## src/rtl/down_counter_pkg.sv

```systemverilog
// down_counter_pkg: shared mode codes and FSM state encoding for the down counter
package down_counter_pkg;
  localparam logic [1:0] MODE_WRAP    = 2'b00;
  localparam logic [1:0] MODE_ONESHOT = 2'b01;
  localparam logic [1:0] MODE_HOLD    = 2'b10;
  localparam logic [1:0] MODE_ZERO    = 2'b11;
  typedef enum logic [1:0] {
    S_IDLE = 2'd0,
    S_RUN  = 2'd1,
    S_DONE = 2'd2
  } state_t;
endpackage

```

## src/rtl/tick_gen.sv

```systemverilog
// tick_gen: free-running prescaler emitting a one-clk tick every DIV clocks
module tick_gen #(
  parameter int unsigned DIV = 50_000_000
) (
  input  logic clk,
  input  logic Clear,
  output logic tick
);
  localparam int W = $clog2(DIV);
  logic [W-1:0] cnt;
  assign tick = cnt == W'(DIV - 1);
  // count 0..DIV-1 and wrap; only Clear restarts the phase
  always_ff @(posedge clk) begin
    if (Clear) cnt <= '0;
    else cnt <= tick ? '0 : cnt + 1'b1;
  end
endmodule

```

## src/rtl/four_bit_down_counter.sv

```systemverilog
// four_bit_down_counter: loadable tick-paced down counter with wrap/one-shot/hold/zero modes; DOWN_COUNTER_AUTORELOAD_EN makes one-shot periodic
module four_bit_down_counter
  import down_counter_pkg::*;
#(
  parameter int unsigned DIV   = 50_000_000,
  parameter int          WIDTH = 4
) (
  input  logic             clk,
  input  logic             Clear,
  input  logic [1:0]       sel,
  input  logic             load,
  input  logic [WIDTH-1:0] load_val,
  output logic [WIDTH-1:0] Q,
  output logic             zero,
  output logic             done
);
  logic             tick;
  logic             run_tick;
  logic             expire;
  logic             rearm;
  logic [WIDTH-1:0] reload;
  logic [WIDTH-1:0] q_nxt;
  state_t           st;
  tick_gen #(.DIV(DIV)) u_tick (
    .clk  (clk),
    .Clear(Clear),
    .tick (tick)
  );
`ifdef DOWN_COUNTER_AUTORELOAD_EN
  assign rearm = reload != '0;
`else
  assign rearm = 1'b0;
`endif
  assign run_tick = sel == MODE_ONESHOT && st == S_RUN && tick;
  assign expire   = run_tick && Q == WIDTH'(1);
  // next count: load beats mode action; zero mode is not tick-gated
  always_comb begin
    q_nxt = load                      ? load_val :
            sel == MODE_ZERO          ? '0 :
            sel == MODE_WRAP && tick  ? Q - 1'b1 :
            expire                    ? (rearm ? reload : '0) :
            run_tick                  ? Q - 1'b1 : Q;
  end
  // count, flags, reload register and one-shot FSM; zero tracks next-state Q
  always_ff @(posedge clk) begin
    if (Clear) begin
      Q      <= '0;
      zero   <= 1'b1;
      done   <= 1'b0;
      reload <= '0;
      st     <= S_IDLE;
    end else begin
      Q    <= q_nxt;
      zero <= q_nxt == '0;
      done <= !load && expire;
      if (load) begin
        reload <= load_val;
        st     <= (sel == MODE_ONESHOT && load_val != '0) ? S_RUN : S_IDLE;
      end else begin
        case (sel)
          MODE_ONESHOT: begin
            if (st == S_IDLE && tick && Q != '0) st <= S_RUN;
            else if (expire && !rearm) st <= S_DONE;
          end
          MODE_HOLD: ;
          default: st <= S_IDLE;
        endcase
      end
    end
  end
endmodule

```

## config.mk

```make
export PLATFORM = ihp-sg13g2
export DESIGN_NAME = four_bit_down_counter
export DESIGN_NICKNAME = d
export VERILOG_FILES = /design/src/rtl/down_counter_pkg.sv /design/src/rtl/tick_gen.sv /design/src/rtl/four_bit_down_counter.sv
export SDC_FILE = /design/constraint.sdc
export NUM_CORES = 1
export LEC_CHECK = 0
export BUFFER_PORTS_ARGS = -buffer_cell sg13g2_buf_2
export CORE_ASPECT_RATIO = 1.2
export CORE_UTILIZATION = 59
export CTS_BUF_LIST = sg13g2_buf_2 sg13g2_buf_4 sg13g2_buf_8
export DETAILED_ROUTE_END_ITERATION = 7
export HOLD_SLACK_MARGIN = 0.02
export PLACE_DENSITY = 0.85
export SLEW_MARGIN = 20
export SYNTH_ARGS = -nofsm -noshare
export SYNTH_HDL_FRONTEND = slang
export SYNTH_SLANG_ARGS = --single-unit
```

## constraint.sdc

```tcl
create_clock -name clk -period 2.2 [get_ports clk]
set_input_delay 0.11 -clock clk [delete_from_list [all_inputs] [get_ports clk]]
set_output_delay 0.11 -clock clk [all_outputs]
set_load 0.1 [all_outputs]
```

==> flow_metrics.env, run 1 <==
export IMPL_netlist_area_mm2=0.00324
export IMPL_cts_tree="done"
export IMPL_path_clk_slew_ps=40
export IMPL_tap_cell_count=0
export IMPL_avgRoutedWirePerCell_um=19.0
export IMPL_cp_slowest_stage_delay_ps=330
export IMPL_core_mm2=0.00533
export IMPL_syn_inst=191
export IMPL_routed_wl_metal4_um=105
export IMPL_crit_path_top_delay_cell="and4_1"
export IMPL_row_count=21
export IMPL_ctsResizeCount=0
export IMPL_drc=0
export IMPL_metal2_length_um=2960
export IMPL_finalHoldViolations=0
export IMPL_p_leak_uw=0.111
export IMPL_via_per_inst=5.40
export IMPL_worstSetupStartpointType="flop"
export IMPL_p_per_area_mw_per_mm2=330
export IMPL_fin_util=0.704
export IMPL_yosysTopAreaCell="dfrbpq_1"
export IMPL_ios=15
export IMPL_start_util=0.608
export IMPL_dieArea_mm2=0.0119
export IMPL_synth_area_leaders="dfrbpq_1 51%, xor2_1 7.2%, nor2_1 6.5%"
export IMPL_synth_distinct_cells=28
export IMPL_dp_slack_ps=580
export IMPL_hp_class="in -> reg"
export IMPL_post_place_cells=237
export IMPL_status="finished, final reports clean"
export IMPL_setup_tns_ps=0
export IMPL_finClkSkew_ps=3.79
export IMPL_crit_chain="nand4_1, nor4_1, and4_1, or2_1, buf_1, buf_1, nor2_1"
export IMPL_critPathKind="reg -> reg"
export IMPL_arrival_ps=1750
export IMPL_grt_util_all_layers=0.0634
export IMPL_synth_warning_count=1
export IMPL_antenna_found_initial=0
export IMPL_grt_pass1_wl_um=8220
export IMPL_worst_slew_pin_slew_ps=311
export IMPL_die_w_um=103
export IMPL_ant_nets=0
export IMPL_worstPathMaxFanout=8
export IMPL_max_freq_ghz=0.610
export IMPL_clock_root_buffer="buf_4"
export IMPL_finalNetCount=257
export IMPL_cts_setup_buffers=0
export IMPL_syn2layout_area_growth_pct=15.8
export IMPL_first_pass_iters=4
export IMPL_cpMostUsedCell="buf_1"
export IMPL_fin_cells=252
export IMPL_drt_iter0_drc=114
export IMPL_grt_max_degree=9
export IMPL_synth_top_area_share=0.513
export IMPL_cts_buffer_depth=2
export IMPL_timing_final_ws_setup_ps=559
export IMPL_slew_viol_final=0
export IMPL_yosysSeqAreaShare=0.513
export IMPL_yosysMostFrequentCell="dfrbpq_1"
export IMPL_required_ps=2310
export IMPL_ir_worst_vdd_uv=2800
export IMPL_drive_above_1_share=0.111
export IMPL_clkLatencyLatePin_ps=220
export IMPL_n_antenna_cell=0
export IMPL_hold_buffers=0
export IMPL_io_buffers=14
export IMPL_synth_flop_cell="dfrbpq_1"
export IMPL_drv_fanout=0
export IMPL_crit_path_end_kind="flop"
export IMPL_synth_commonest_cells="34 x dfrbpq_1, 29 x nor2_1, 16 x xor2_1"
export IMPL_dpl_hpwl_um=3710
export IMPL_die_h_um=116
export IMPL_synth_seq_cells=34
export IMPL_cts_buffers=9
export IMPL_fin_crit_sh=0.746
export IMPL_period_minus_slack_ps=1640
export IMPL_cts_sinks=34
export IMPL_wl_um=4790
export IMPL_grt_overflow=0
export IMPL_setup_viol=0
export IMPL_htree_levels=3
export IMPL_metal3_wirelength_um=1730
export IMPL_route_vias_total=1362
export IMPL_place_gp_congestion=0.452
export IMPL_rsz0062_at_grt="no"
export IMPL_grt_pass1_vias=1437
export IMPL_maxCapViolations=0
export IMPL_syn_avg_cell_area_um2=17.0
export IMPL_slew_headroom=0.876
## where the power goes
| part | internal, uW | switching, uW |
|---|---|---|
| clock network | 158 | 147 |
| logic | 22.4 | 57.5 |
| registers | 848 | 8.16 |
| total | 1030 | 212 |
## layer usage
| metal | part of all wire | vias up | global-route usage |
|---|---|---|---|
| Metal5 | 0 | - | 0 |
| Metal2 | 0.62 | 577 | 0.190 |
| Metal1 | - | 761 | - |
| Metal4 | 0.022 | 0 | 0 |
| Metal3 | 0.36 | 24 | 0.0794 |
## area by class of cell
class | instances | area (um^2)
Fill cell | 273 | 1580
Tie cell | 34 | 247
Clock inverter | 6 | 32.7
Inverter | 7 | 38.1
Sequential cell | 34 | 1670
Multi-Input combinational cell | 141 | 1470
Clock buffer | 9 | 131
Timing Repair Buffer | 21 | 178
## sequential cells by signal, indices dropped and copies added, names as in the netlist
name / count
st: 2
done: 1
zero: 1
Q: 4
u_tick.cnt: 26
## worst max-delay path, delay by kind of cell, from the launching register on
kind	cells	cell delay, ps
AND/OR/NAND/NOR	5	1020
buffers and inverters	2	290
flip-flops	1	210
## through the flow
step | hold WS [ps] | instance area [um^2] | power [uW]
final | 55.9 | 3760 | 1240
after global routing | 36.3 | 3760 | 1280
after global placement | 281 | 3590 | 942
after CTS | 44.8 | 3760 | 1250
after floorplan | 241 | 3480 | 924
after detailed placement | 280 | 3590 | 944
## final timing paths
kind	from	end	slack [ps]	cells after the start
min reg2reg	st[1]	st[1]	310	2
max	u_tick.cnt[14]	u_tick.cnt[14]	560	7
max reg2reg	u_tick.cnt[14]	u_tick.cnt[14]	560	7
min	Clear	done	60	2
## kinds of logic (layout without fill, tap and decap cells)
kind of cell / Yosys count / count (layout) / synth area share
other: 1 / 34 / 0.00224
buffers and inverters: 15 / 43 / 0.0324
flip-flops: 34 / 34 / 0.513
AND/OR/NAND/NOR: 95 / 95 / 0.267
multiplexers: 4 / 4 / 0.0224
AO/OA/AOI/OAI: 17 / 17 / 0.0509
XOR/XNOR: 25 / 25 / 0.112
## placed cells by master, fill, tap and decap left out, types with 3 or more instances in the layout
cell type,instances
and4_1,3
buf_2,14
nand3_1,10
nor3_1,6
dfrbpq_1,34
a21oi_1,11
xnor2_1,9
mux2_1,4
nor4_1,3
buf_1,7
xor2_1,16
tiehi,34
buf_4,9
nand2_1,12
o21ai_1,4
nor2b_1,3
nor2_1,29
and2_1,7
nand4_1,10
nor2_2,3
inv_1,13
(Power assumes the default switching activity.)
==> inputs of run 2 (changes only) <==
Clock period 2.2 ns to 1.58 ns, I/O delays scaled along.
==> flow_metrics.env, run 2 (same netlist as run 1, synthesis figures left out) <==
export IMPL_regMostFlops="u_tick.cnt"
export IMPL_finalHoldViolations=0
export IMPL_cpMostUsedCell="and4_2"
export IMPL_critPathKind="reg -> reg"
export IMPL_slew_viol_final=0
export IMPL_max_freq_ghz=0.697
export IMPL_die_h_um=116
export IMPL_swShare=0.171
export IMPL_antenna_found_initial=0
export IMPL_finalNetCount=261
export IMPL_avgRoutedWirePerCell_um=18.4
export IMPL_setup_tns_ps=0
export IMPL_drc=0
export IMPL_ios=15
export IMPL_worstSetupStartpointType="flop"
export IMPL_dp_slack_ps=125
export IMPL_clock_root_buffer="buf_4"
export IMPL_core_mm2=0.00533
export IMPL_largest_register_ffs=26
export IMPL_drive_above_1_share=0.121
export IMPL_cts_tree="done"
export IMPL_final_cell_mix="34 x dfrbpq_1, 34 x tiehi, 29 x nor2_1"
export IMPL_finClkSkew_ps=7.08
export IMPL_grt_pass1_wl_um=8090
export IMPL_grt_pass1_vias=1399
export IMPL_hp_class="in -> reg"
export IMPL_ir_worst_vdd_uv=6790
export IMPL_n_antenna_cell=0
export IMPL_p_total_uw=1730
export IMPL_cts_buffers=9
export IMPL_dieArea_mm2=0.0119
export IMPL_required_ps=1680
export IMPL_fin_crit_sh=0.907
export IMPL_dpl_hpwl_um=3620
export IMPL_period_minus_slack_ps=1430
export IMPL_rsz0062_at_grt="no"
export IMPL_holdWs_ps=141
export IMPL_tap_cell_count=0
export IMPL_syn2layout_area_growth_pct=17.2
export IMPL_wl_um=4700
export IMPL_clkPwrFrac=0.245
export IMPL_place_gp_congestion=0.452
export IMPL_p_per_area_mw_per_mm2=455
export IMPL_first_pass_iters=4
export IMPL_routed_wl_metal4_um=146
export IMPL_pwr_share_seq=0.689
export IMPL_cts_buffer_depth=2
export IMPL_p_switching_uw=296
export IMPL_clkLatencyLatePin_ps=220
export IMPL_place_area_mm2=0.00362
export IMPL_setup_viol=0
export IMPL_path_clk_slew_ps=40
export IMPL_timing_final_ws_setup_ps=146
export IMPL_p_leak_uw=0.112
export IMPL_metal2_length_um=2900
export IMPL_io_buffers=14
export IMPL_metal3_wirelength_um=1630
export IMPL_grt_util_all_layers=0.0609
export IMPL_crit_path_top_delay_cell="and4_2"
export IMPL_status="finished, final reports clean"
export IMPL_via_per_inst=5.38
export IMPL_arrival_ps=1530
export IMPL_comb_power_share=0.066
export IMPL_top_regs="u_tick.cnt (26), Q (4), st (2)"
export IMPL_p_int_uw=1430
export IMPL_ant_nets=0
export IMPL_maxCapViolations=0
export IMPL_drv_fanout=0
export IMPL_crit_chain="and4_2, and2_1, and4_2, or2_1, buf_2, nor2_1"
export IMPL_drt_iter0_drc=39
export IMPL_htree_levels=3
export IMPL_cts_sinks=34
export IMPL_crit_path_end_kind="flop"
export IMPL_route_vias_total=1378
export IMPL_grt_max_degree=9
export IMPL_worstPathMaxFanout=8
export IMPL_cp_slowest_stage_delay_ps=300
export IMPL_row_count=21
export IMPL_start_util=0.608
export IMPL_grt_overflow=0
export IMPL_die_w_um=103
export IMPL_fin_area_mm2=0.00380
export IMPL_slew_headroom=0.871
export IMPL_worst_slew_pin_slew_ps=322
[run 2: cell count changes in the layout (fill, tap and decap cells not counted), sizes merged]
cell	delta
buf	+3
dlygate4sd3	+1
[run 2: cell type report]
| type | count | area, um^2 |
|---|---|---|
| Sequential cell | 34 | 1670 |
| Tie cell | 34 | 247 |
| Inverter | 7 | 38.1 |
| Timing Repair Buffer | 25 | 220 |
| Multi-Input combinational cell | 141 | 1470 |
| Clock inverter | 6 | 32.7 |
| Fill cell | 254 | 1530 |
| Clock buffer | 9 | 131 |
[run 2: routing by layer]
layer,up-vias,share of wire,GRT usage
Metal5,-,0.0051,0
Metal4,2,0.031,0
Metal3,33,0.35,0.0776
Metal2,577,0.62,0.180
Metal1,766,-,-
[run 2: repair_timing]
action | CTS | global route
hold buffers | 1 | 0
gates resized for setup | 0 | 1
endpoints found under the setup margin | 0 | 9
endpoints found under the hold margin | 1 | 0
setup buffers | 0 | 0
[run 2: metrics by stage]
stage | cells | utilization
6_report | 256 | 0.713
4_1_cts | 256 | 0.712
2_1_floorplan | 224 | -
3_5_place_dp | 240 | 0.679
3_3_place_gp | 240 | 0.679
5_1_grt | 256 | 0.713
[run 2: final timing paths]
kind | from | endpoint | slack, ps | cells after the start
worst min register to register | u_tick.cnt[0] | u_tick.cnt[0] | 310 | 1
worst min-delay path | load_val[0] | Q[0] | 140 | 3
worst max register to register | u_tick.cnt[0] | u_tick.cnt[14] | 150 | 6
worst max-delay path | u_tick.cnt[0] | u_tick.cnt[14] | 150 | 6
[run 2: power groups by stage]
| stage | clock network [uW] | registers [uW] | logic [uW] |
|---|---|---|---|
| 6_report | 423 | 1190 | 114 |
| 3_3_place_gp | 0 | 1200 | 109 |
| 2_1_floorplan | 0 | 1230 | 52.8 |
| 3_5_place_dp | 0 | 1210 | 110 |
| 5_1_grt | 474 | 1190 | 124 |
| 4_1_cts | 436 | 1190 | 112 |
[run 2: worst max-delay path: cells and delay by family, from the launching register on]
kind | cells | cell delay (ps)
AND/OR/NAND/NOR | 5 | 940
buffers and inverters | 1 | 150
flip-flops | 1 | 220
==> inputs of run 3 (changes only) <==
Settings changed: PLACE_DENSITY 0.85 to not set, PLACE_DENSITY_LB_ADDON set to 0.08.
==> flow_metrics.env, run 3 (same netlist as run 1, synthesis figures left out) <==
export IMPL_ios=15
export IMPL_finalNetCount=262
export IMPL_clock_root_buffer="buf_4"
export IMPL_drv_fanout=0
export IMPL_wl_um=5260
export IMPL_grt_overflow=0
export IMPL_multi_input_area_mm2=0.00147
export IMPL_ant_nets=0
export IMPL_crit_path_end_kind="flop"
export IMPL_slew_viol_final=0
export IMPL_core_mm2=0.00533
export IMPL_p_per_area_mw_per_mm2=453
export IMPL_grt_max_degree=9
export IMPL_period_minus_slack_ps=1440
export IMPL_status="finished, final reports clean"
export IMPL_routed_wl_metal4_um=245
export IMPL_n_antenna_cell=0
export IMPL_via_per_inst=5.82
export IMPL_cpMostUsedCell="and4_2"
export IMPL_fin_cells=257
export IMPL_dp_slack_ps=154
export IMPL_crit_path_top_delay_cell="and4_2"
export IMPL_final_seq_area_mm2=0.00167
export IMPL_metal3_wirelength_um=2060
export IMPL_cp_slowest_stage_delay_ps=270
export IMPL_start_util=0.608
export IMPL_row_count=21
export IMPL_slew_headroom=0.883
export IMPL_place_area_mm2=0.00362
export IMPL_worstPathMaxFanout=8
export IMPL_finClkSkew_ps=3.72
export IMPL_setup_tns_ps=0
export IMPL_setup_viol=0
export IMPL_fin_crit_sh=0.912
export IMPL_grt_pass1_wl_um=8850
export IMPL_p_leak_uw=0.112
export IMPL_rsz0062_at_grt="no"
export IMPL_largest_register_ffs=26
export IMPL_post_place_cells=240
export IMPL_top_regs="u_tick.cnt (26), Q (4), st (2)"
export IMPL_metal2_length_um=2960
export IMPL_worst_slew_pin_slew_ps=294
export IMPL_critPathKind="reg -> reg"
export IMPL_cts_buffer_depth=2
export IMPL_place_gp_congestion=0.498
export IMPL_nFillCells=244
export IMPL_required_ps=1660
export IMPL_hp_class="in -> reg"
export IMPL_timing_final_ws_setup_ps=139
export IMPL_maxCapViolations=0
export IMPL_die_w_um=103
export IMPL_tap_cell_count=0
export IMPL_fin_area_mm2=0.00383
export IMPL_finalHoldViolations=0
export IMPL_fin_util=0.717
export IMPL_route_vias_total=1495
export IMPL_dpl_hpwl_um=3850
export IMPL_drc=0
export IMPL_grt_pass1_vias=1502
export IMPL_worstSetupStartpointType="flop"
export IMPL_cts_sinks=34
export IMPL_max_freq_ghz=0.694
export IMPL_grt_util_all_layers=0.0671
export IMPL_arrival_ps=1530
export IMPL_cts_tree="done"
export IMPL_ir_worst_vdd_uv=2490
export IMPL_clkLatencyLatePin_ps=220
export IMPL_regMostFlops="u_tick.cnt"
export IMPL_drive_above_1_share=0.128
export IMPL_drt_iter0_drc=155
export IMPL_avgRoutedWirePerCell_um=20.5
export IMPL_dieArea_mm2=0.0119
export IMPL_syn2layout_area_growth_pct=18.0
export IMPL_first_pass_iters=4
export IMPL_io_buffers=14
export IMPL_path_clk_slew_ps=40
export IMPL_crit_chain="and4_2, and2_1, and4_2, mux2_1, nand4_1, o21ai_1"
export IMPL_antenna_found_initial=0
export IMPL_htree_levels=3
export IMPL_cts_buffers=9
export IMPL_final_cell_mix="34 x dfrbpq_1, 34 x tiehi, 29 x nor2_1"
export IMPL_die_h_um=116
==> run 3: path summary, 6_finish.rpt <==
path,startpoint,endpoint,slack (ps),cells after the start
max,u_tick.cnt[0],zero,140,6
min,load_val[0],Q[0],120,3
max reg2reg,u_tick.cnt[0],zero,140,6
min reg2reg,st[1],st[1],310,2
==> run 3: per-layer routing <==
metal   up-vias  global-route usage  part of all wire
Metal5        -                   0                 0
Metal4        0             0.00285             0.047
Metal3       55              0.0902              0.39
Metal2      669               0.189              0.56
Metal1      771                   -                 -
==> run 3: what timing repair did <==
item | 4_1_cts | 5_1_grt
endpoints found under the setup margin | 0 | 2
endpoints found under the hold margin | 1 | 0
setup buffers | 0 | 1
resized for setup | 0 | 1
hold buffers | 1 | 0
==> run 3: power breakdown <==
part           switching (uW)  internal [uW]
combinational            83.7           33.3
sequential               12.0           1180
clock                     205            220
total                     301           1430
==> run 3: stage by stage <==
stage | total power [uW] | hold slack [ps]
after detailed placement | 1320 | 250
after global placement | 1310 | 245
final | 1730 | 124
after floorplan | 1290 | 210
after CTS | 1740 | 120
after global routing | 1790 | 133
==> run 3: final cells by class <==
class | count | share of cell area
clock inverter | 6 | 0.00853
inverter | 7 | 0.00996
multi-input combinational | 141 | 0.384
sequential | 34 | 0.435
clock buffer | 9 | 0.0341
tie | 34 | 0.0645
timing repair buffer | 26 | 0.0640
==> run 3: critical path, delay by kind of cell, from the launching register on <==
family,cells,cell delay (ps)
AND/OR/NAND/NOR,4,770
flip-flops,1,230
AO/OA/AOI/OAI,1,130
multiplexers,1,170
